Note: the PDK is modified. The flow below ran on ASAP7 with modified .lib files, in which the cells' delays, pin capacitances and power were randomly rescaled. The results are therefore not those of the original ASAP7. The other PDK files (.lef, .gds, wire RC) are unchanged.

## config.mk

```make
export PLATFORM = asap7
export DESIGN_NAME = yonga_can_mailbox_regs
export DESIGN_NICKNAME = d
export VERILOG_FILES = /design/src/rtl/yonga_can_mailbox_regs.sv
export SDC_FILE = /design/constraint.sdc
export NUM_CORES = 1
export LEC_CHECK = 0
export BC_NLDM_LIB_FILES = /design/modified/asap7sc7p5t_AO_RVT_FF_nldm_211120.lib /design/modified/asap7sc7p5t_INVBUF_RVT_FF_nldm_220122.lib /design/modified/asap7sc7p5t_OA_RVT_FF_nldm_211120.lib /design/modified/asap7sc7p5t_SIMPLE_RVT_FF_nldm_211120.lib /design/modified/asap7sc7p5t_SEQ_RVT_FF_nldm_220123.lib
export BUFFER_PORTS_ARGS = -buffer_cell BUFx2_ASAP7_75t_R
export CAP_MARGIN = 10
export CORE_UTILIZATION = 50
export CORNER = BC
export CTS_BUF_LIST = BUFx16f_ASAP7_75t_R
export CTS_CLUSTER_SIZE = 12
export DETAILED_ROUTE_END_ITERATION = 16
export PLACE_DENSITY_LB_ADDON = 0.3
export SLEW_MARGIN = 10
export SYNTH_ARGS = -nofsm -noshare
export SYNTH_HDL_FRONTEND = slang
export SYNTH_SLANG_ARGS = --single-unit
export TNS_END_PERCENT = 30
```

## constraint.sdc

```tcl
# times in ps, capacitances in fF
create_clock -name clk -period 650 [get_ports clk]
set_clock_uncertainty 5 [all_clocks]
set_input_delay 162.5 -clock clk [delete_from_list [all_inputs] [get_ports clk]]
set_output_delay 162.5 -clock clk [all_outputs]
set_load 1 [all_outputs]
```

## src/rtl/yonga_can_mailbox_regs.sv

```systemverilog
// CAN transmit mailbox register block: bus-mapped configuration, per-mailbox
// message storage, and a lowest-ID-first scheduler that hands frames to the controller.
module yonga_can_mailbox_regs #(
  parameter int NUM_MB    = 4,
  parameter int RETRY_MAX = 3,
  parameter int BITS      = 32
) (
  input  logic            clk,
  input  logic            rst_n,
  input  logic            valid,
  output logic            ready,
  input  logic            wr_en,
  input  logic [7:0]      addr,
  input  logic [BITS-1:0] wdata,
  input  logic [3:0]      wstrb,
  output logic [BITS-1:0] rdata,
  output logic [26:0]     o_baud_cfg,
  output logic            o_cfg_enable,
  output logic            o_send,
  output logic [29:0]     o_msg_id,
  output logic [4:0]      o_msg_cfg,
  output logic [31:0]     o_data1,
  output logic [31:0]     o_data2,
  input  logic [2:0]      i_sts_code,
  output logic            o_irq,
  output logic            o_busy
);

  localparam int IW = (NUM_MB > 1) ? $clog2(NUM_MB) : 1;
  localparam logic [3:0] NMB  = 4'(NUM_MB);
  localparam logic [3:0] RMAX = 4'(RETRY_MAX);

  localparam logic [1:0] S_IDLE   = 2'd0;
  localparam logic [1:0] S_SELECT = 2'd1;
  localparam logic [1:0] S_SEND   = 2'd2;
  localparam logic [1:0] S_WAIT   = 2'd3;

  logic [BITS-1:0]   baud;
  logic              tx_en;
  logic              cfg_en;
  logic [NUM_MB-1:0] pending;
  logic [NUM_MB-1:0] irq_sts;
  logic [NUM_MB-1:0] irq_en;
  logic [29:0]       mb_id  [NUM_MB];
  logic [4:0]        mb_cfg [NUM_MB];
  logic [31:0]       mb_d1  [NUM_MB];
  logic [31:0]       mb_d2  [NUM_MB];

  logic [1:0]        state;
  logic [IW-1:0]     cur;
  logic [3:0]        retry;
  logic [2:0]        last_idx;
  logic [3:0]        last_retry;
  logic [2:0]        last_code;

  logic              access;
  logic              wr_acc;
  logic [3:0]        mb_n;
  logic              mb_hit;
  logic [IW-1:0]     mb_idx;
  logic [5:0]        word;
  logic [BITS-1:0]   wmask;
  logic [BITS-1:0]   wd;
  logic [BITS-1:0]   rd_val;
  logic [BITS-1:0]   merged;
  logic [NUM_MB-1:0] sw_set;
  logic [NUM_MB-1:0] sw_clr;
  logic [NUM_MB-1:0] done_vec;
  logic              sel_found;
  logic [IW-1:0]     sel_idx;
  logic [29:0]       sel_id;
  logic              take;
  logic              retry_go;
  logic              tx_done;
  logic              unused_addr;

  assign access      = valid && !ready;
  assign wr_acc      = access && wr_en;
  assign word        = addr[7:2];
  assign mb_n        = addr[7:4] - 4'd2;
  assign mb_hit      = (addr[7:4] >= 4'd2) && (mb_n < NMB);
  assign mb_idx      = mb_n[IW-1:0];
  assign wmask       = {{8{wstrb[3]}}, {8{wstrb[2]}}, {8{wstrb[1]}}, {8{wstrb[0]}}};
  assign wd          = wdata & wmask;
  assign merged      = (rd_val & ~wmask) | wd;
  assign unused_addr = &{1'b0, addr[1:0]};

  // Read mux doubles as the "old value" for byte-merged writes
  always_comb begin
    rd_val = '0;
    if (mb_hit) begin
      case (addr[3:2])
        2'd0:    rd_val = {2'b00, mb_id[mb_idx]};
        2'd1:    rd_val = {27'd0, mb_cfg[mb_idx]};
        2'd2:    rd_val = mb_d1[mb_idx];
        default: rd_val = mb_d2[mb_idx];
      endcase
    end else begin
      case (word)
        6'h00:   rd_val = baud;
        6'h01:   rd_val = {30'd0, cfg_en, tx_en};
        6'h02:   rd_val[NUM_MB-1:0] = pending;
        6'h03:   rd_val[NUM_MB-1:0] = irq_sts;
        6'h04:   rd_val[NUM_MB-1:0] = irq_en;
        6'h05:   rd_val = {13'd0, last_idx, 4'd0, last_retry, 5'd0, last_code};
        default: rd_val = '0;
      endcase
    end
  end

  assign sw_set = (wr_acc && !mb_hit && word == 6'h02) ? wd[NUM_MB-1:0] : '0;
  assign sw_clr = (wr_acc && !mb_hit && word == 6'h03) ? wd[NUM_MB-1:0] : '0;

  always_ff @(posedge clk or negedge rst_n) begin
    if (!rst_n) begin
      ready  <= 1'b0;
      rdata  <= '0;
      baud   <= '0;
      tx_en  <= 1'b0;
      cfg_en <= 1'b0;
      irq_en <= '0;
      for (int i = 0; i < NUM_MB; i++) begin
        mb_id[i]  <= '0;
        mb_cfg[i] <= '0;
        mb_d1[i]  <= '0;
        mb_d2[i]  <= '0;
      end
    end else begin
      ready <= access;
      rdata <= (access && !wr_en) ? rd_val : '0;
      if (wr_acc) begin
        // Mailbox contents are frozen while queued so the controller sees stable fields
        if (mb_hit) begin
          if (!pending[mb_idx]) begin
            case (addr[3:2])
              2'd0:    mb_id[mb_idx]  <= merged[29:0];
              2'd1:    mb_cfg[mb_idx] <= merged[4:0];
              2'd2:    mb_d1[mb_idx]  <= merged;
              default: mb_d2[mb_idx]  <= merged;
            endcase
          end
        end else begin
          case (word)
            6'h00:   if (cfg_en) baud <= merged;
            6'h01:   {cfg_en, tx_en} <= merged[1:0];
            6'h04:   irq_en <= merged[NUM_MB-1:0];
            default: ;
          endcase
        end
      end
    end
  end

  // Strict less-than keeps the lowest index on equal IDs
  always_comb begin
    sel_found = 1'b0;
    sel_idx   = '0;
    sel_id    = '1;
    for (int i = 0; i < NUM_MB; i++) begin
      if (pending[i] && (!sel_found || mb_id[i] < sel_id)) begin
        sel_found = 1'b1;
        sel_idx   = IW'(i);
        sel_id    = mb_id[i];
      end
    end
  end

  assign take     = (state == S_WAIT) && (i_sts_code != 3'b000);
  assign retry_go = take && (i_sts_code == 3'b010) && (retry < RMAX);
  assign tx_done  = take && !retry_go;

  always_comb begin
    done_vec = '0;
    if (tx_done) done_vec[cur] = 1'b1;
  end

  // Hardware set of an IRQ bit is applied after the software clear, so it wins
  always_ff @(posedge clk or negedge rst_n) begin
    if (!rst_n) begin
      state      <= S_IDLE;
      cur        <= '0;
      retry      <= '0;
      pending    <= '0;
      irq_sts    <= '0;
      last_idx   <= '0;
      last_retry <= '0;
      last_code  <= '0;
    end else begin
      pending <= (pending & ~done_vec) | sw_set;
      irq_sts <= (irq_sts & ~sw_clr) | done_vec;
      case (state)
        S_IDLE: begin
          if (tx_en && !cfg_en && (|pending)) begin
            state <= S_SELECT;
            retry <= '0;
          end
        end
        S_SELECT: begin
          if (sel_found) begin
            cur   <= sel_idx;
            state <= S_SEND;
          end else begin
            state <= S_IDLE;
          end
        end
        S_SEND: state <= S_WAIT;
        S_WAIT: begin
          if (retry_go) begin
            retry <= retry + 4'd1;
            state <= S_SELECT;
          end else if (tx_done) begin
            last_idx   <= 3'(cur);
            last_retry <= retry;
            last_code  <= i_sts_code;
            state      <= S_IDLE;
          end
        end
        default: state <= S_IDLE;
      endcase
    end
  end

  assign o_baud_cfg   = baud[26:0];
  assign o_cfg_enable = cfg_en;
  assign o_send       = (state == S_SEND);
  assign o_busy       = (state == S_SEND) || (state == S_WAIT);
  assign o_irq        = |(irq_sts & irq_en);
  assign o_msg_id     = mb_id[cur];
  assign o_msg_cfg    = mb_cfg[cur];
  assign o_data1      = mb_d1[cur];
  assign o_data2      = mb_d2[cur];

endmodule

```

## asap7_excerpts/config.mk

```make
# Some lines of asap7/config.mk
# The design's config.mk overrides what is set with ?=.
export DONT_USE_CELLS          = *x1p*_ASAP7* *xp*_ASAP7*
export DONT_USE_CELLS          += SDF* ICG*
export PLACE_DENSITY ?= 0.60
export MIN_ROUTING_LAYER       ?= M2
export MIN_CLK_ROUTING_LAYER   ?= M4
export MAX_ROUTING_LAYER       ?= M7
```

## asap7_excerpts/tech.lef

```lef
# Some lines of asap7/lef/asap7_tech_1x_201209.lef
LAYER M2
  TYPE ROUTING ;
  DIRECTION HORIZONTAL ;
  WIDTH 0.018 ;
  PITCH 0.045 0.036 ;
END M2
LAYER M3
  TYPE ROUTING ;
  DIRECTION VERTICAL ;
  PITCH 0.036 ;
  WIDTH 0.018 ;
END M3
LAYER M4
  TYPE ROUTING ;
  DIRECTION HORIZONTAL ;
  PITCH 0.048 ;
  WIDTH 0.024 ;
END M4
LAYER M5
  TYPE ROUTING ;
  DIRECTION VERTICAL ;
  PITCH 0.048 ;
  WIDTH 0.024 ;
END M5
LAYER M6
  TYPE ROUTING ;
  DIRECTION HORIZONTAL ;
  PITCH 0.064 ;
  WIDTH 0.032 ;
END M6
LAYER M7
  TYPE ROUTING ;
  DIRECTION VERTICAL ;
  PITCH 0.064 ;
  WIDTH 0.032 ;
  TYPE ROUTING ;
  DIRECTION VERTICAL ;
END M7
# Some lines of asap7/lef/asap7sc7p5t_28_R_1x_220121a.lef
SITE asap7sc7p5t
  CLASS CORE ;
  SIZE 0.054 BY 0.270 ;
END asap7sc7p5t
```

## asap7_excerpts/setRC.tcl

```tcl
# Some lines of asap7/setRC.tcl
# Resistance in kohm and capacitance in fF, per um of wire. Final timing uses extracted values instead.
set_layer_rc -layer M2 -resistance 4.62311E-02 -capacitance 1.84542E-01
set_layer_rc -layer M3 -resistance 3.63251E-02 -capacitance 1.53955E-01
set_layer_rc -layer M4 -resistance 2.03083E-02 -capacitance 1.89434E-01
set_layer_rc -layer M5 -resistance 1.93005E-02 -capacitance 1.71593E-01
set_layer_rc -layer M6 -resistance 1.18619E-02 -capacitance 1.76146E-01
set_layer_rc -layer M7 -resistance 1.25311E-02 -capacitance 1.47030E-01
set_wire_rc -signal -resistance 3.23151E-02 -capacitance 1.73323E-01
set_wire_rc -clock -resistance 5.13971E-02 -capacitance 1.44549E-01
```

## asap7_excerpts/modified/cells.lib

```liberty
/* modified .lib: these are not the original PDK's values */
/* Excerpt of the modified library that the flow read. It holds, for a selection of cell families,
   the type with the most instances after synthesis (run 1). It also covers part of the worst setup
   path after synthesis (run 1). Delay tables are given for some arcs of that path, cut to the rows
   and columns near its slews and loads. Where several tables fit an arc's edges, the slowest sets
   its delay; tables that set no delay on this path are left out. Further tables are examples, with
   their first few index points only. Units and nominal conditions, the same in each file, are given
   once. Other cells, attributes and tables are omitted. */
/* /design/modified/asap7sc7p5t_AO_RVT_FF_nldm_211120.lib (modified) */
library (asap7sc7p5t_AO_RVT_FF_nldm_211120) {
  delay_model : table_lookup;
  capacitive_load_unit (1,ff);
  leakage_power_unit : "1pW";
  time_unit : "1ps";
  voltage_unit : "1V";
  nom_voltage : 0.77;
  lu_table_template (delay_template_7x7_x1) {
    variable_1 : input_net_transition;
    variable_2 : total_output_net_capacitance;
  }
  power_lut_template (power_template_7x7_x1) {
    variable_1 : input_transition_time;
    variable_2 : total_output_net_capacitance;
  }
  cell (AO21x1_ASAP7_75t_R) {
    area : 0.08748;
    leakage_power () {
      value : 134.505;
    }
    pin (Y) {
      direction : output;
      function : "(A1 * A2) + (B)";
      timing () {
        related_pin : "A1";
        timing_sense : positive_unate;
        timing_type : combinational;
        cell_fall (delay_template_7x7_x1) {
          index_1 ("5, 10, 20, 40");
          index_2 ("0.72, 1.44, 2.88");
          values ( \
            "15.5402, 17.9208, 22.0443", \
            "17.1671, 19.5462, 23.675", \
            "20.3022, 22.7009, 26.8374", \
            "24.8894, 27.342, 31.5972" \
          );
        }
      }
      internal_power () {
        related_pin : "B";
        when : "(!A1 * !A2)";
        rise_power (power_template_7x7_x1) {
          index_1 ("5, 10");
          index_2 ("0.72, 1.44");
          values ( \
            "0.0822116, 0.0860792", \
            "0.0782641, 0.0814466" \
          );
        }
      }
    }
    pin (A1) {
      direction : input;
      capacitance : 0.446406;
      rise_capacitance : 0.446406;
      fall_capacitance : 0.44035;
    }
    pin (A2) {
      direction : input;
      capacitance : 0.456605;
      rise_capacitance : 0.456605;
      fall_capacitance : 0.456481;
    }
    pin (B) {
      direction : input;
      capacitance : 0.456813;
      rise_capacitance : 0.451309;
      fall_capacitance : 0.456813;
    }
  }
}
/* /design/modified/asap7sc7p5t_INVBUF_RVT_FF_nldm_220122.lib (modified) */
library (asap7sc7p5t_INVBUF_RVT_FF_nldm_211120) {
  lu_table_template (delay_template_7x7_x1) {
    variable_1 : input_net_transition;
    variable_2 : total_output_net_capacitance;
  }
  cell (BUFx2_ASAP7_75t_R) {
    area : 0.0729;
    leakage_power () {
      value : 114.812;
    }
    pin (Y) {
      direction : output;
      function : "A";
      timing () {
        related_pin : "A";
        timing_sense : positive_unate;
        timing_type : combinational;
        cell_fall (delay_template_7x7_x1) {
          index_1 ("5, 10, 20");
          index_2 ("2.88, 5.76, 11.52");
          values ( \
            "16.5418, 20.5863, 27.9448", \
            "18.2798, 22.2932, 29.6495", \
            "21.6022, 25.6184, 32.93" \
          );
        }
      }
    }
    pin (A) {
      direction : input;
      capacitance : 0.450093;
      rise_capacitance : 0.450093;
      fall_capacitance : 0.449831;
    }
  }
  cell (INVx1_ASAP7_75t_R) {
    area : 0.04374;
    leakage_power () {
      value : 50.2289;
    }
    pin (Y) {
      direction : output;
      function : "!A";
      timing () {
        related_pin : "A";
        timing_sense : negative_unate;
        timing_type : combinational;
        cell_fall (delay_template_7x7_x1) {
          index_1 ("20, 40");
          index_2 ("1.44, 2.88, 5.76");
          values ( \
            "10.8714, 15.364, 22.7366", \
            "13.9279, 20.0029, 29.1574" \
          );
        }
      }
    }
    pin (A) {
      direction : input;
      capacitance : 0.711065;
      rise_capacitance : 0.711025;
      fall_capacitance : 0.711065;
    }
  }
}
/* /design/modified/asap7sc7p5t_OA_RVT_FF_nldm_211120.lib (modified) */
library (asap7sc7p5t_OA_RVT_FF_nldm_211120) {
  lu_table_template (delay_template_7x7_x1) {
    variable_1 : input_net_transition;
    variable_2 : total_output_net_capacitance;
  }
  cell (OA211x2_ASAP7_75t_R) {
    area : 0.11664;
    leakage_power () {
      value : 192.273;
    }
    pin (Y) {
      direction : output;
      function : "(A1 * B * C) + (A2 * B * C)";
      timing () {
        related_pin : "A2";
        timing_sense : positive_unate;
        timing_type : combinational;
        cell_fall (delay_template_7x7_x1) {
          index_1 ("5, 10, 20");
          index_2 ("1.44, 2.88");
          values ( \
            "26.4917, 29.8203", \
            "28.0334, 31.3489", \
            "31.6739, 34.9897" \
          );
        }
      }
    }
    pin (A1) {
      direction : input;
      capacitance : 0.589871;
      rise_capacitance : 0.584937;
      fall_capacitance : 0.589871;
    }
    pin (A2) {
      direction : input;
      capacitance : 0.621757;
      rise_capacitance : 0.621373;
      fall_capacitance : 0.621757;
    }
    pin (B) {
      direction : input;
      capacitance : 0.476349;
      rise_capacitance : 0.476349;
      fall_capacitance : 0.469017;
    }
    pin (C) {
      direction : input;
      capacitance : 0.487514;
      rise_capacitance : 0.487514;
      fall_capacitance : 0.478665;
    }
  }
}
/* /design/modified/asap7sc7p5t_SIMPLE_RVT_FF_nldm_211120.lib (modified) */
library (asap7sc7p5t_SIMPLE_RVT_FF_nldm_250407) {
  lu_table_template (delay_template_7x7) {
    variable_1 : input_net_transition;
    variable_2 : total_output_net_capacitance;
  }
  power_lut_template (power_template_7x7) {
    variable_1 : input_transition_time;
    variable_2 : total_output_net_capacitance;
  }
  cell (AND2x2_ASAP7_75t_R) {
    area : 0.08748;
    cell_leakage_power : 185.521;
    leakage_power () {
      value : 185.521;
    }
    pin (Y) {
      direction : output;
      function : "(A * B)";
    }
    pin (A) {
      direction : input;
      capacitance : 0.542906;
      rise_capacitance : 0.542906;
      fall_capacitance : 0.532067;
    }
    pin (B) {
      direction : input;
      capacitance : 0.553931;
      rise_capacitance : 0.553093;
      fall_capacitance : 0.553931;
    }
  }
  cell (AND4x1_ASAP7_75t_R) {
    area : 0.10206;
    pin (Y) {
      direction : output;
      function : "(A * B * C * D)";
      timing () {
        related_pin : "D";
        timing_sense : positive_unate;
        timing_type : combinational;
        cell_fall (delay_template_7x7) {
          index_1 ("5, 10, 20");
          index_2 ("0.72, 1.44, 2.88");
          values ( \
            "11.3415, 13.2436, 16.6478", \
            "12.9661, 14.8588, 18.2723", \
            "15.8656, 17.7743, 21.1809" \
          );
        }
      }
    }
    pin (A) {
      direction : input;
      capacitance : 0.631286;
      rise_capacitance : 0.630132;
      fall_capacitance : 0.631286;
    }
    pin (B) {
      direction : input;
      capacitance : 0.589305;
      rise_capacitance : 0.589305;
      fall_capacitance : 0.579183;
    }
    pin (C) {
      direction : input;
      capacitance : 0.587627;
      rise_capacitance : 0.587627;
      fall_capacitance : 0.576607;
    }
    pin (D) {
      direction : input;
      capacitance : 0.604854;
      rise_capacitance : 0.604854;
      fall_capacitance : 0.593134;
    }
  }
  cell (MAJx2_ASAP7_75t_R) {
    area : 0.13122;
    cell_leakage_power : 258.147;
    leakage_power () {
      value : 258.147;
    }
    pin (Y) {
      direction : output;
      function : "(A * B) + (A * C) + (B * C)";
      timing () {
        related_pin : "A";
        timing_sense : positive_unate;
        timing_type : combinational;
        cell_rise (delay_template_7x7) {
          index_1 ("5, 10, 20");
          index_2 ("1.44, 2.88, 5.76");
          values ( \
            "19.4251, 22.4305, 27.5717", \
            "21.1134, 24.1141, 29.2428", \
            "24.453, 27.4448, 32.5615" \
          );
        }
      }
    }
    pin (A) {
      direction : input;
      capacitance : 0.653488;
      rise_capacitance : 0.653488;
      fall_capacitance : 0.653185;
    }
    pin (B) {
      direction : input;
      capacitance : 1.23819;
      rise_capacitance : 1.22725;
      fall_capacitance : 1.23819;
    }
    pin (C) {
      direction : input;
      capacitance : 1.06629;
      rise_capacitance : 1.06376;
      fall_capacitance : 1.06629;
    }
  }
  cell (NAND2x1_ASAP7_75t_R) {
    area : 0.08748;
    cell_leakage_power : 110.995;
    leakage_power () {
      value : 110.995;
    }
    pin (Y) {
      direction : output;
      function : "(!A) + (!B)";
      timing () {
        related_pin : "B";
        timing_sense : negative_unate;
        timing_type : combinational;
        cell_rise (delay_template_7x7) {
          index_1 ("10, 20, 40, 80");
          index_2 ("2.88, 5.76");
          values ( \
            "14.3069, 22.2784", \
            "17.7827, 25.769", \
            "23.4829, 32.8431", \
            "31.6047, 43.995" \
          );
        }
      }
      internal_power () {
        related_pin : "B";
        rise_power (power_template_7x7) {
          index_1 ("5, 10, 20");
          index_2 ("0.72, 1.44, 2.88");
          values ( \
            "0.32633, 0.356784, 0.384649", \
            "0.297632, 0.324054, 0.354787", \
            "0.287487, 0.303293, 0.324499" \
          );
        }
      }
    }
    pin (A) {
      direction : input;
      capacitance : 0.917133;
      rise_capacitance : 0.917133;
      fall_capacitance : 0.888513;
    }
    pin (B) {
      direction : input;
      capacitance : 0.918467;
      rise_capacitance : 0.917099;
      fall_capacitance : 0.918467;
    }
  }
  cell (NOR2x1_ASAP7_75t_R) {
    area : 0.08748;
    cell_leakage_power : 73.3966;
    leakage_power () {
      value : 73.3966;
    }
    pin (Y) {
      direction : output;
      function : "(!A * !B)";
      timing () {
        related_pin : "A";
        timing_sense : negative_unate;
        timing_type : combinational;
        cell_rise (delay_template_7x7) {
          index_1 ("5, 10, 20");
          index_2 ("0.72, 1.44");
          values ( \
            "8.92376, 11.4083", \
            "10.5267, 13.0905", \
            "12.5917, 15.6485" \
          );
        }
      }
    }
    pin (A) {
      direction : input;
      capacitance : 1.08944;
      rise_capacitance : 1.05275;
      fall_capacitance : 1.08944;
    }
    pin (B) {
      direction : input;
      capacitance : 1.10419;
      rise_capacitance : 1.10419;
      fall_capacitance : 1.10223;
    }
  }
  cell (OR3x1_ASAP7_75t_R) {
    area : 0.08748;
    cell_leakage_power : 136.149;
    leakage_power () {
      value : 136.149;
    }
    pin (Y) {
      direction : output;
      function : "(A) + (B) + (C)";
    }
    pin (A) {
      direction : input;
      capacitance : 0.542567;
      rise_capacitance : 0.542567;
      fall_capacitance : 0.541548;
    }
    pin (B) {
      direction : input;
      capacitance : 0.508945;
      rise_capacitance : 0.499212;
      fall_capacitance : 0.508945;
    }
    pin (C) {
      direction : input;
      capacitance : 0.536402;
      rise_capacitance : 0.525525;
      fall_capacitance : 0.536402;
    }
  }
  cell (OR4x1_ASAP7_75t_R) {
    area : 0.10206;
    pin (Y) {
      direction : output;
      function : "(A) + (B) + (C) + (D)";
      timing () {
        related_pin : "D";
        timing_sense : positive_unate;
        timing_type : combinational;
        cell_fall (delay_template_7x7) {
          index_1 ("5, 10");
          index_2 ("1.44, 2.88");
          values ( \
            "21.8334, 25.4578", \
            "22.444, 26.0645" \
          );
        }
      }
    }
    pin (A) {
      direction : input;
      capacitance : 0.545252;
      rise_capacitance : 0.545252;
      fall_capacitance : 0.543965;
    }
    pin (B) {
      direction : input;
      capacitance : 0.509325;
      rise_capacitance : 0.49978;
      fall_capacitance : 0.509325;
    }
    pin (C) {
      direction : input;
      capacitance : 0.508237;
      rise_capacitance : 0.497723;
      fall_capacitance : 0.508237;
    }
    pin (D) {
      direction : input;
      capacitance : 0.523268;
      rise_capacitance : 0.511836;
      fall_capacitance : 0.523268;
    }
  }
  cell (TIEHIx1_ASAP7_75t_R) {
    area : 0.04374;
    cell_leakage_power : 2.14482;
    leakage_power () {
      value : 2.14482;
    }
    pin (H) {
      direction : output;
      function : "1";
    }
  }
  cell (XNOR2x2_ASAP7_75t_R) {
    area : 0.16038;
    cell_leakage_power : 331.885;
    leakage_power () {
      value : 331.885;
    }
    pin (Y) {
      direction : output;
      function : "(A * B) + (!A * !B)";
      timing () {
        related_pin : "B";
        timing_sense : negative_unate;
        timing_type : combinational;
        when : "!A";
        cell_fall (delay_template_7x7) {
          index_1 ("10, 20");
          index_2 ("1.44, 2.88");
          values ( \
            "23.9569, 26.3652", \
            "25.7335, 28.143" \
          );
        }
      }
    }
    pin (A) {
      direction : input;
      capacitance : 0.833325;
      rise_capacitance : 0.828389;
      fall_capacitance : 0.833325;
    }
    pin (B) {
      direction : input;
      capacitance : 0.781042;
      rise_capacitance : 0.781042;
      fall_capacitance : 0.707027;
    }
  }
}
/* /design/modified/asap7sc7p5t_SEQ_RVT_FF_nldm_220123.lib (modified) */
library (asap7sc7p5t_SEQ_RVT_FF_nldm_220123) {
  lu_table_template (delay_template_7x7) {
    variable_1 : input_net_transition;
    variable_2 : total_output_net_capacitance;
  }
  power_lut_template (passive_power_template_7x1) {
    variable_1 : input_transition_time;
  }
  cell (DFFASRHQNx1_ASAP7_75t_R) {
    area : 0.37908;
    leakage_power () {
      value : 425.196;
    }
    pin (QN) {
      direction : output;
      function : "IQN";
      timing () {
        related_pin : "CLK";
        timing_sense : non_unate;
        timing_type : rising_edge;
        cell_rise (delay_template_7x7) {
          index_1 ("5, 10");
          index_2 ("1.44, 2.88, 5.76");
          values ( \
            "39.2615, 44.9162, 54.3039", \
            "40.741, 46.3984, 55.7841" \
          );
        }
      }
    }
    pin (CLK) {
      direction : input;
      capacitance : 0.503152;
      rise_capacitance : 0.503152;
      fall_capacitance : 0.502958;
      internal_power () {
        when : "(!D * !RESETN * !SETN * !QN)";
        rise_power (passive_power_template_7x1) {
          index_1 ("5, 10");
          values ( \
            "0.34788, 0.342846" \
          );
        }
      }
    }
    pin (D) {
      direction : input;
      capacitance : 0.623429;
      rise_capacitance : 0.623429;
      fall_capacitance : 0.620511;
    }
    pin (RESETN) {
      direction : input;
      capacitance : 0.802909;
      rise_capacitance : 0.802909;
      fall_capacitance : 0.800303;
    }
    pin (SETN) {
      direction : input;
      capacitance : 1.16446;
      rise_capacitance : 1.16211;
      fall_capacitance : 1.16446;
    }
    ff (IQN,IQNN) {
      clear : "!SETN";
      clocked_on : "CLK";
      next_state : "!D";
      preset : "!RESETN";
    }
  }
}
```

Results with the modified .lib:
# == Word-level counts from Yosys, hierarchy flattened ==
# Cells that the tools add are included.
# word_totals
register_bits,492
in_bits,51
out_inout_bits,163
# op_classes
n_addsub,2
magnitude_cmp,12
n_eq_ne,14
n_mux,64
n_bitwise,17
n_reduce_logical,49
# op_table
operator,n
two-way mux 32 bit,11
binary-select mux 32 bit (select 2 bit),4
bitwise mux 128 bit,2
two-way mux 30 bit,8
binary-select mux 30 bit (select 2 bit),2
bitwise mux 120 bit,1
case mux 32 bit (3 select lines),1
less-than comparator 30 bit,3
AND 32 bit,2
demux 32 bit (select 2 bit),1
demux 30 bit (select 2 bit),1
case mux 28 bit (2 select lines),1
inverter 32 bit,1
OR 32 bit,1
two-way mux 5 bit,5
case mux 4 bit (6 select lines),1
binary-select mux 5 bit (select 2 bit),2
bitwise mux 20 bit,1
two-way mux 4 bit,5
AND reduction 4 bit,5
logical AND 1 bit,18
AND 4 bit,3
"equality test 6 x 2 -> 1 bit, second input constant",2
"equality test 6 x 3 -> 1 bit, second input constant",2
other kinds (36),75

# == Depth between registers and ports, before layout ==
# Gate-level depths: netlist (run 1).
# depth
word_depth,15
ltp_mapped,25
depth_no_buf,21

# == Worst setup path after synthesis (run 1) ==
# OpenSTA, ideal clock, no wires.
# synth_path
path_type,register -> register
from,reg pending[0]
to,reg cur[0]
setup_ps,5.1
arrival_time_ps,576.1
required_time_ps,639.9
setup_slack_ps,63.9
stages_incl_launch_ff,25
n_path_buf,3
period_less_slack_ps,586.1
cell_sequence,DFFASRHQNx1 INVx1 BUFx2 OA21x2 OA211x2 OR3x1 OA21x2 OA221x2 AOI21x1 BUFx3 OA21x2 XNOR2x2 OR4x1 AOI211x1 AO211x2 AOI211x1 NAND2x1 BUFx3 AO21x1 XNOR2x2 OR4x1 OA211x2 AO21x1 AND4x1 OR3x1
# synth_via
elab_chain_len,14
elab_cells_between_ends,23
classes_between,3 x order compare; 10 x mux; 10 x reduce/logical
# synth_rtl
element,line_no,source
start: declaration,41,logic [NUM_MB-1:0] pending;
start signal: assignment,189,pending <= (pending & ~done_vec) | sw_set;
two-way mux 30 bit / two-way mux 1 bit (equally long branches),160,if (pending[i] && (!sel_found || mb_id[i] < sel_id)) begin
less-than comparator 30 bit / zero test 1 bit (equally long branches),160,
logical OR 1 bit,160,
logical AND 1 bit,160,
two-way mux 30 bit / two-way mux 1 bit (equally long branches),160,
less-than comparator 30 bit / zero test 1 bit (equally long branches),160,
logical OR 1 bit,160,
logical AND 1 bit,160,
two-way mux 30 bit / two-way mux 1 bit (equally long branches),160,
less-than comparator 30 bit / zero test 1 bit (equally long branches),160,
logical OR 1 bit,160,
logical AND 1 bit,160,
two-way mux 1 bit,160,
AND reduction 2 bit (no source line),n/a,
end signal: assignment,200,cur <= sel_idx;
end: declaration,50,logic [IW-1:0] cur;
# Several ways; a longest one is shown, not always the timed one.
# A chain may end at the register's enable or synchronous reset.

# == Worst setup path in the final report (run 1) ==
# Ends and elaborated chain as after synthesis.

# == Use of the excerpt's cells after synthesis (run 1) ==
# synth_cells_by_type
cell,n,total_area_um2
AO21x1,566,49.514
NAND2x1,500,43.740
DFFASRHQNx1,492,186.507
NOR2x1,424,37.092
BUFx2,419,30.545
INVx1,345,15.090
OA211x2,306,35.692
OR3x1,109,9.535
AND2x2,68,5.949
OR4x1,28,2.858
XNOR2x2,19,3.047
MAJx2,18,2.362
AND4x1,7,0.714
TIEHIx1,1,0.044
types not in the excerpt (22),611,69.415
total,3913,492.104

# == Slew, load and delay along the worst setup path after synthesis (run 1) ==
# OpenSTA, ideal clock, no wires.
# synth_path_start
path_type,register -> register
launch_clock_arrival_ps,0.0
# synth_path_arcs
cell,pins,edges,input_slew_ps,load_cap_fF,arc_delay_ps,t_out_ps
DFFASRHQNx1,CLK -> QN,rise -> rise,0.0,2.97,43.7,43.7
INVx1,A -> Y,rise -> fall,27.1,2.27,14.9,58.6
BUFx2,A -> Y,fall -> fall,18.4,7.32,27.1,85.7
OA21x2,B -> Y,fall -> fall,22.4,0.62,19.7,105.4
OA211x2,A2 -> Y,fall -> fall,7.7,1.04,26.4,131.8
OR3x1,C -> Y,fall -> fall,12.2,0.71,16.1,147.9
OA21x2,A2 -> Y,fall -> fall,6.6,1.10,19.9,167.9
OA221x2,A2 -> Y,fall -> fall,8.6,3.76,37.9,205.7
AOI21x1,A1 -> Y,fall -> rise,18.8,5.07,23.5,229.2
BUFx3,A -> Y,rise -> rise,37.8,6.85,26.1,255.4
OA21x2,A2 -> Y,rise -> rise,18.5,2.58,24.9,280.3
XNOR2x2,B -> Y,rise -> fall,14.4,0.52,23.2,303.5
OR4x1,D -> Y,fall -> fall,6.2,1.59,22.4,325.8
AOI211x1,B -> Y,fall -> rise,11.1,0.71,11.6,337.4
AO211x2,A1 -> Y,rise -> rise,15.4,1.38,25.6,363.0
AOI211x1,A2 -> Y,rise -> fall,10.3,2.36,21.6,384.7
NAND2x1,B -> Y,fall -> rise,34.1,5.28,29.2,413.9
BUFx3,A -> Y,rise -> rise,39.3,5.53,25.1,439.0
AO21x1,A2 -> Y,rise -> rise,15.9,2.56,22.4,461.4
XNOR2x2,B -> Y,rise -> fall,20.0,0.51,24.2,485.6
OR4x1,C -> Y,fall -> fall,5.9,1.27,21.1,506.6
OA211x2,A1 -> Y,fall -> fall,9.9,0.44,25.5,532.1
AO21x1,A1 -> Y,fall -> fall,10.4,0.59,16.9,549.0
AND4x1,D -> Y,fall -> fall,7.2,1.08,13.0,562.0
OR3x1,A -> Y,fall -> fall,7.7,0.62,14.1,576.1
# synth_capture
arrival_time_ps,576.1
required_time_ps,639.9
setup_slack_ps,63.9

Results with the modified .lib:
==> summary.txt, run 1 <==
Status
  • Outcome: completed

Timing
  • Rel. slew slack: 12.7%
  • Finish-stage setup viols: 0
  • Tmin final: ~640 ps
  • TNS Setup: 0 ps
  • Least-Margin Pin Slew: between 200 and 300 ps
  • Endpoints failing hold: 0
  • Achievable Freq: ~1600 MHz
  • RSZ-0062 raised after global routing: false
  • Max Slew Vio Count: 0
  • Period Utilization, post-route: 98.4%

Logic synthesis
  • Ys flop type: DFFASRHQNx1
  • Fraction of registers with async set/reset: 100%
  • Synth top area cells: DFFASRHQNx1 (38%), AO21x1 (10%), NAND2x1 (8.9%)
  • Number of synthesized register bits: a little under 500
  • Ys Warns: 1
  • Post-synth top area share: 37.9%
  • Xor and xnor area share after synthesis: less than 1%
  • Synth Instances: 3913
  • Seq/Total Area, Yosys: a little under two fifths
  • Synthesized cell area: 492 um2
  • Simple-Gate Fraction of Synth Area: 23.0%
  • Post-synthesis compound-gate area fraction: between 20% and 30%
  • Adder-cell share of the synthesized area: less than 1%
  • Mapped Avg Cell Area: 0.126 um2
  • Netlist cell types: 36
  • Area leader, netlist: DFFASRHQNx1
  • Main combinational cell family by area after synthesis: compound AO/OA/AOI/OAI gates

Clocking
  • CTS sink count: about 490
  • Total CTS buffers: 46
  • Clock buffer depth: 3
  • Skew-Pair Late Insertion Delay: 66 ps
  • Htree depth: 2
  • Clock-pin slew on the worst setup and hold paths: 10 ps
  • Root Driver: BUFx16f
  • CTS tree: built

Global routing
  • Grt total ovfl: 0
  • Pin count of the biggest net entering global routing: 122
  • First-pass GRT wire length: 18700 um
  • M3 Track Usage GR: 28.5%
  • GR Util M4: 2.40%
  • Vias in the first global route: around 32000
  • Total track usage: 13.3%
  • GR peak layer: M2
  • M2 usage: roughly a third

Finish
  • Fraction of layout instances using a drive strength above 1: around 28%
  • Post-layout nets: approximately 4400
  • Antenna cells: 0
  • Syn-to-layout area delta: 8.35%
  • Layout Cells excl Fill: between 4000 and 5000

Worst setup path
  • Worst Path Max Fanout: 18
  • Worst setup SP type: register
  • Crit path DAT: 682 ps
  • Worst reg2reg setup slack: 10 ps
  • Crit Path Class: register to register
  • CP required: ~690 ps
  • R2R cell count: 23
  • CP endpoint kind: register

Worst hold path
  • Hold path cells: 1
  • Worst hold path class: register to register

Routing
  • M2 WL: 4220 um
  • M4 wire length: 1670 um
  • Routed WL per cell: 2.74 um
  • Routed vias: around 38000
  • Routed WL: between 10000 and 15000 um
  • Drt pass-1 iters: 4
  • DRT iter0 DRCs: 1096
  • Post-DRT Antenna Nets: 0
  • Vias per std cell: 8.19
  • Routed length on M3: roughly 6500 um
  • Number of remaining DRC errors: 0

Placed design
  • Port Buf Inserts: 211
  • Placed Cells: 4573
  • GPL Wtd Cong: 0.598
  • DP Wirelength: just under 9000 um

Pwr
  • Peak supply drop: 3.01 mV
  • PwrDens: 5940 nW/um2
  • Final total power: 0.00317 W
  • Lkg Pwr: 570 nW

Die
  • Initial Utilization: between 50 and 60%
  • Core Rows: 115
  • Num ports: 214
  • Die ar.: 1110 um2
  • Core area: 972 um2
  • Width of the die: between 30 and 40 um
  • Die Ht: 33.4 um

Job
  • Max Cap Violations: 0
## critical path, cell delays in order (launching register included)
cell and delay, ps:
DFFASRHQNx1 54, BUFx6f 27, BUFx4f 25, AO21x1 22, OA222x2 26, OR4x1 26
OA221x2 40, BUFx3 28, AO221x1 31, OA21x2 18, XNOR2x2 17, OR5x1 25
AOI211x1 11, AO211x2 29, AOI211x1 23, NAND2x1 19, BUFx6f 23, AO21x1 25
MAJx2 26, OA31x2 25, OA22x2 20, OA21x2 21, AND4x1 24, OR3x1 9
## through the flow
stage	instance area, um2	hold slack (ps)	utilization (%)	setup slack, ps
after floorplan	514	34.6	-	63.9
after global placement	517	36.4	53.2	25.8
after detailed placement	517	36.9	53.2	22.9
after CTS	533	37.0	54.8	16.4
after global routing	533	38.2	54.8	1.16
final	533	37.0	54.8	10.4
## metal layers
| metal | share of wire (%) | up-vias |
|---|---|---|
| M1 | - | 13426 |
| M2 | 33 | 21228 |
| M3 | 51 | 2928 |
| M4 | 13 | 263 |
| M5 | 2.4 | 4 |
| M6 | 0.024 | 0 |
| M7 | 0 | - |
## registers in the layout (all words and copies together), names as in the netlist, 2 cells and up
| name | count |
|---|---|
| baud | 32 |
| cur | 2 |
| irq_en | 4 |
| irq_sts | 4 |
| last_code | 3 |
| last_idx | 2 |
| last_retry | 4 |
| mb_cfg | 20 |
| mb_d1 | 128 |
| mb_d2 | 128 |
| mb_id | 120 |
| pending | 4 |
| rdata | 32 |
| retry | 4 |
| state | 2 |
## cell usage after synthesis (all sizes together), types with 18 or more instances
cell type	n
OR2	79
AO211	21
NOR2	424
DFFASRHQN	492
AND3	51
BUF	428
OR3	109
MAJ	18
NAND2	500
AND2	68
XNOR2	19
AO32	28
OAI22	22
OA211	306
OAI21	20
AO21	566
INV	345
OR4	28
OA21	282
## cell families after synthesis
kind of cell,Yosys count
simple gates,1282
flops,492
buf+inv,773
xor+xnor,24
compound gates,1323
other cells,1
fa+ha+maj,18
## layout by cell type, fill, tap and decap left out, types with 8 or more instances in the layout
cell,n
AO21x1,566
NAND2x1,500
DFFASRHQNx1,492
TIEHIx1,492
NOR2x1,420
INVx1,341
OA211x2,306
OA21x2,282
BUFx2,210
OR3x1,109
OR2x2,79
AND2x2,68
BUFx3,58
AND3x1,47
BUFx16f,47
BUFx6f,40
OR4x1,28
AO32x1,28
OAI22x1,22
AO211x2,21
OAI21x1,20
XNOR2x2,19
MAJx2,18
AOI21x1,15
OA22x2,13
OR5x1,10
AO221x1,10
OA222x2,10
AO22x1,9
AOI211x1,8
## power by group
part / switching, W / internal [W]
Clock: 0.000437 / 0.000677
Sequential: 0.000136 / 0.00119
Combinational: 0.000363 / 0.000363
Total: 0.000936 / 0.00223
## final cells by class
class                      count  area, um2
inverter                     345       15.2
timing repair buffer         311       26.6
sequential                   492        187
multi-input combinational   2647        259
tie                          492       21.5
clock inverter                 2      0.496
clock buffer                  47       15.1
fill                        5274        439
tap                          288       8.40
## repair_timing
| action | in CTS | in global routing |
|---|---|---|
| setup endpoints to repair | 0 | 2 |
| hold buffers | 0 | 0 |
| resized for setup | 0 | 2 |
| setup buffers | 0 | 1 |
## path summary, 6_finish.rpt
| kind | startpoint | end |
|---|---|---|
| setup / recovery | pending[0] | cur[0] |
| hold / removal | retry[2] | last_retry[2] |
| setup reg to reg | pending[0] | cur[0] |
| hold reg to reg | retry[2] | last_retry[2] |
| max in group asynchronous | rst_n | baud[15] |
| min in group asynchronous | rst_n | mb_d2[70] |
No activity file was read; power rests on OpenSTA's default activity.
==> inputs of run 2 (changes only) <==
- CORE_ASPECT_RATIO: unset -> 1.5
- clock period: 650 -> 567 ps (I/O delays scaled with it)
Results with the modified .lib:
==> run 2 against run 1 <==
Net effect:
- the flow now finishes with violations (negative setup slack)
- maximum frequency up 5.3%
- total power up 17%
- largest cell class unchanged
- utilization up 1.8 points
- non-clock buffer count is 211 higher
- flip-flop and latch count is the same
- clock power rose by 16%
- hold slack about the same
- sequential power up 13%
- sequential share of layout area is 1.3 points lower
- largest power group unchanged
- cell area is 4.0% higher
==> summary.txt, run 2 (synthesis results as in run 1) <==
Placed design
  • GPL Wtd Cong: between 0.5 and 0.6
  • Dpl cell area: approximately 540 um2
  • Port Buf Inserts: 211
  • DP Wirelength: 9050 um

Worst hold path
  • Hold Startpoint: last_retry[0]
  • Hold path cells: 1
  • Worst hold path class: register to register
  • Worst hold endpoint: last_retry[0]

Pwr
  • Peak supply drop: 2.99 mV
  • Final total power: 0.00371 W
  • Lkg Pwr: 603 nW
  • PwrDens: 6690 nW/um2

Status
  • Outcome: complete, but fails checks
  • Failing checks: negative setup slack

Worst setup path
  • Worst reg2reg setup slack: -41 ps
  • Worst r2r dst: cur[0]
  • Worst Path Max Fanout: 7
  • RR Startpoint: pending[0]
  • CP endpoint kind: register
  • Crit Path Class: register to register
  • CP required: 609 ps
  • R2R cell count: 25
  • Worst setup SP type: register
  • Crit path DAT: 650 ps

Finish
  • Top Registers: mb_d1: 128 flops, mb_d2: 128 flops, mb_id: 120 flops
  • Fillers: 5333
  • Syn-to-layout area delta: 12.7%
  • Commonest non-fill, non-tap cell in the layout: AO21x1
  • Fraction of layout instances using a drive strength above 1: approximately 31%
  • Post-layout nets: around 4600
  • Most frequent cells in the layout: AO21x1 (566), NAND2x1 (499), DFFASRHQNx1 (492), TIEHIx1 (492), NOR2x1 (420)
  • Final non-filler cell area: between 500 and 600 um2
  • Antenna cells: 0

Routing
  • DRT iter0 DRCs: 929
  • Vias per std cell: just under 8
  • Number of remaining DRC errors: 0
  • Routed WL per cell: 2.58 um
  • Drt pass-1 iters: 4
  • Post-DRT Antenna Nets: 0
  • Routed WL: 12700 um
  • Routed vias: 38126

Clocking
  • Clock-pin slew on the worst setup and hold paths: roughly 9.0 ps
  • CTS tree: built
  • CTS sink count: approximately 490
  • Root Driver: BUFx16f
  • Total CTS buffers: 46
  • Skew-Pair Late Insertion Delay: between 60 and 70 ps
  • Clock buffer depth: 3
  • Htree depth: 2
  • Hold-fix buffers at CTS: 0

Die
  • Initial Utilization: approximately half
  • Core area: 979 um2
  • Width of the die: about 28 um
  • Die ar.: 1120 um2
  • Num ports: 214
  • Core Rows: 142
  • Die Ht: 40.4 um

Timing
  • Setup ws final: -40.5 ps
  • Period Utilization, post-route: 107%
  • Rel. slew slack: 29.9%
  • Tmin final: between 600 and 700 ps
  • RSZ-0062 raised after global routing: true
  • Max Slew Vio Count: 0
  • Least-Margin Pin Slew: ~220 ps
  • Finish-stage setup viols: 2
  • Achievable Freq: 1650 MHz
  • Endpoints failing hold: 0

Global routing
  • Grt total ovfl: 0
  • Total track usage: 13.3%
  • First-pass GRT wire length: about 19000 um
  • Pin count of the biggest net entering global routing: 104
  • Vias in the first global route: approximately 33000

Job
  • Max Cap Violations: 0
==> run 2: cell types whose count changed in the layout (fill, tap and decap cells not counted) <==
cell / before / now
INVx3: 1 / 2
BUFx12f: 0 / 1
BUFx4f: 1 / 4
NAND2x2: 0 / 1
INVx2: 3 / 2
BUFx16f: 47 / 50
INVx6: 1 / 0
BUFx3: 58 / 261
BUFx6f: 40 / 43
CKINVDCx12: 1 / 0
NAND2x1: 500 / 499
==> run 2: final cells by class <==
type	count	area, um2	share of cell area [%]
multi-input cells	2647	259	46.8
flip-flops and latches	492	187	33.6
repair buffers	522	45.8	8.25
tie cells	492	21.5	3.88
clock buffers	49	15.7	2.83
inverters	345	15.2	2.74
well taps	356	10.4	1.87
==> run 2: worst max path at each step <==
stage                     endpoint  slack, ps  startpoint
after detailed placement    cur[0]        -40  pending[0]
after global placement      cur[1]        -38  pending[0]
final                       cur[0]        -41  pending[0]
after global routing        cur[0]        -51  pending[0]
after CTS                   cur[0]        -39  pending[0]
after floorplan             cur[0]         -2  pending[0]
==> run 2: worst max-delay path: stages (launching register included) <==
cell,delay [ps]
DFFASRHQNx1,52
BUFx6f,23
BUFx4f,18
AO21x1,18
OA222x2,27
OR4x1,25
OR4x1,23
AO211x2,23
AO21x1,19
BUFx6f,16
OA211x2,32
OR4x1,22
OA31x2,22
OAI21x1,12
AO211x2,29
AOI211x1,17
BUFx6f,21
NAND2x2,15
BUFx6f,21
OA21x2,19
OA22x2,23
OA31x2,24
OA22x2,20
OA21x2,22
AND4x1,24
OR3x1,9
==> run 2: timing repair <==
item	CTS	global route
pin swaps	20	12
cloned	2	0
setup endpoints to repair	2	2
setup buffers	8	2
gates resized for setup	6	5
==> run 2: through the flow <==
stage	hold WS (ps)	util (%)	worst slack [ps]	TNS, ps	instances
floorplan	34.6	-	-2.22	-4.44	4404
global placement	36.7	54.8	-37.6	-75.1	4841
detailed placement	36.6	54.8	-39.6	-79.0	4841
CTS	36.9	56.5	-38.7	-77.1	4900
global route	37.9	56.6	-51.4	-102	4903
finish	37.0	56.6	-40.5	-80.8	4903
==> run 2: power breakdown <==
part           leakage [nW]  switching [W]  total [W]  internal, W
combinational           443       0.000448   0.000924     0.000475
clock                  21.1       0.000483    0.00129     0.000803
sequential              139       0.000138    0.00150      0.00136
total                   603        0.00107    0.00371      0.00264
==> run 2: metal layers <==
metal / vias to the layer above / wire, um / part of all wire, % / global-route usage [%]
M7: - / 0 / 0 / 0
M3: 2537 / 6400 / 51 / 28.3
M4: 230 / 1610 / 13 / 2.77
M6: 0 / 0 / 0 / 0
M5: 2 / 262 / 2.1 / 1.98
M2: 21509 / 4400 / 35 / 31.5
M1: 13848 / - / - / -
==> inputs of run 3 (changes only) <==
- clock period: 567 -> 570 ps (I/O delays scaled with it)
Results with the modified .lib:
==> run 3 against run 2 <==
Net effect:
- the flow still finishes with violations (negative setup slack)
- clock power decreased by 3%
- flip-flop and latch count unchanged
- combinational power about the same
- utilization decreased by 0.11 points
- sequential share of layout area increased by 0.066 points
- die area unchanged
- maximum frequency decreased by 0.87%
- non-clock buffer count decreased by 3
- cell count about the same
- hold slack improved by 2.0 ps
- register-to-register slack got worse by 2 ps
==> summary.txt, run 3 (synthesis results as in run 1) <==
Die
  • Die Ht: 40.4 um
  • Core area: 979 um2
  • Die ar.: 1120 um2
  • Num ports: 214
  • Initial Utilization: 50.3%
  • Core Rows: 142
  • Width of the die: 27.6 um

Worst setup path
  • Worst r2r dst: cur[0]
  • R2R cell count: 26
  • Crit Path Class: register to register
  • Worst setup SP type: register
  • Most repeated library cell on the critical path: BUFx6f
  • Worst setup path end: cur[0]
  • Worst reg2reg setup slack: -43 ps
  • Worst Path Max Fanout: 14
  • Worst setup startpoint: pending[0]
  • CP required: 622 ps
  • Crit path DAT: roughly 660 ps
  • CP endpoint kind: register
  • RR Startpoint: pending[0]
  • Crit-path slowest cell: DFFASRHQNx1
  • Slowest stage delay, CP: 45 ps

Status
  • Outcome: complete, but fails checks
  • Failing checks: negative setup slack

Routing
  • Drt pass-1 iters: 5
  • Routed WL: 12900 um
  • DRT iter0 DRCs: just under 1000
  • Number of remaining DRC errors: 0
  • Vias per std cell: 7.84
  • Post-DRT Antenna Nets: 0
  • Routed vias: 38416
  • Routed WL per cell: 2.64 um

Finish
  • Final Core Density: 56.5%
  • Commonest non-fill, non-tap cell in the layout: AO21x1
  • Syn-to-layout area delta: 12.5%
  • Top Registers: mb_d1: 128 flops, mb_d2: 128 flops, mb_id: 120 flops
  • Antenna cells: 0
  • Fraction of layout instances using a drive strength above 1: a little under a third
  • Layout Cells excl Fill: between 4000 and 5000
  • Most frequent cells in the layout: AO21x1 (565), NAND2x1 (499), DFFASRHQNx1 (492), TIEHIx1 (492), NOR2x1 (420)
  • Post-layout nets: 4594

Global routing
  • First-pass GRT wire length: about 19000 um
  • Grt total ovfl: 0
  • Vias in the first global route: between 30000 and 40000
  • Pin count of the biggest net entering global routing: between 100 and 150
  • Total track usage: 13.5%

Placed design
  • Port Buf Inserts: 211
  • GPL Wtd Cong: 0.598
  • Placed Cells: 4848
  • DP Wirelength: 9130 um

Timing
  • Max Slew Vio Count: 0
  • Tmin final: 613 ps
  • Least-Margin Pin Slew: 274 ps
  • Endpoints failing hold: 0
  • Achievable Freq: ~1600 MHz
  • Setup ws final: -42.8 ps
  • RSZ-0062 raised after global routing: true
  • WHS: 39.0 ps
  • Period Utilization, post-route: 108%
  • Finish-stage setup viols: 2
  • Rel. slew slack: 14.3%

Clocking
  • Hold-fix buffers at CTS: 0
  • Clock-pin slew on the worst setup and hold paths: 9 ps
  • Skew-Pair Late Insertion Delay: 65 ps
  • CTS sink count: 492
  • Clock buffer depth: 3
  • CTS tree: built
  • Root Driver: BUFx16f
  • Htree depth: 2
  • Total CTS buffers: 46

Pwr
  • PwrDens: 6630 nW/um2
  • Peak supply drop: 3.46 mV
  • Lkg Pwr: 601 nW

Worst hold path
  • Worst hold path class: register to register

Job
  • Max Cap Violations: 0
## run 3: changes by cell type in the layout (fill, tap and decap cells not counted), sizes merged
cell / delta
BUF: -6
CKINVDC: +1
INV: +2
## run 3: what timing repair did
item,CTS,global route
setup buffers,1,1
setup endpoints to repair,2,2
cloned,0,1
gates resized for setup,2,1
pin swaps,2,0
## run 3: stage by stage
stage | worst slack (ps) | TNS [ps] | cell area [um2] | total power, W
6_report | -42.8 | -85.3 | 553 | 0.00367
3_3_place_gp | -35.9 | -71.7 | 538 | 0.00242
3_5_place_dp | -38.6 | -77.0 | 538 | 0.00243
4_1_cts | -35.8 | -71.3 | 553 | 0.00366
5_1_grt | -52.2 | -104 | 553 | 0.00376
2_1_floorplan | 0.347 | 0 | 514 | 0.00220
## run 3: critical path, delay by kind of cell (launching register included)
family | cells | cell delay (ps)
buffers and inverters | 6 | 120
DFF | 1 | 45
and+or+nand+nor | 8 | 167
AOI/OAI and AO/OA | 11 | 230
xor gates and xnor gates | 1 | 23
## run 3: area by class of cell
cell class,instances,area [um2]
tie cells,492,21.5
inverters,345,15.2
flip-flops and latches,492,187
repair buffers,519,45.1
well taps,356,10.4
clock buffers,46,14.8
fillers,5511,426
clock inverters,3,0.554
multi-input cells,2647,259
## run 3: power by group
part	switching, W	internal (W)
logic	0.000449	0.000475
clock network	0.000494	0.000756
registers	0.000138	0.00136
## run 3: layer usage
layer  vias to the layer above  GRT usage, %  wire length (um)
M6                           2             0                 0
M4                         224          3.12              1760
M3                        2737          28.6              6500
M2                       21609          32.2              4410
M7                           -             0                 3
M1                       13842             -                 -
M5                           2          1.94               275
## run 3: worst min path at each step
stage,start,to,slack (ps),depth (start not counted)
global placement,last_retry[1],last_retry[1],38,1
floorplan,last_retry[1],last_retry[1],35,1
CTS,last_retry[1],last_retry[1],39,1
detailed placement,last_retry[1],last_retry[1],39,1
finish,last_retry[1],last_retry[1],39,1
global route,last_retry[1],last_retry[1],40,1
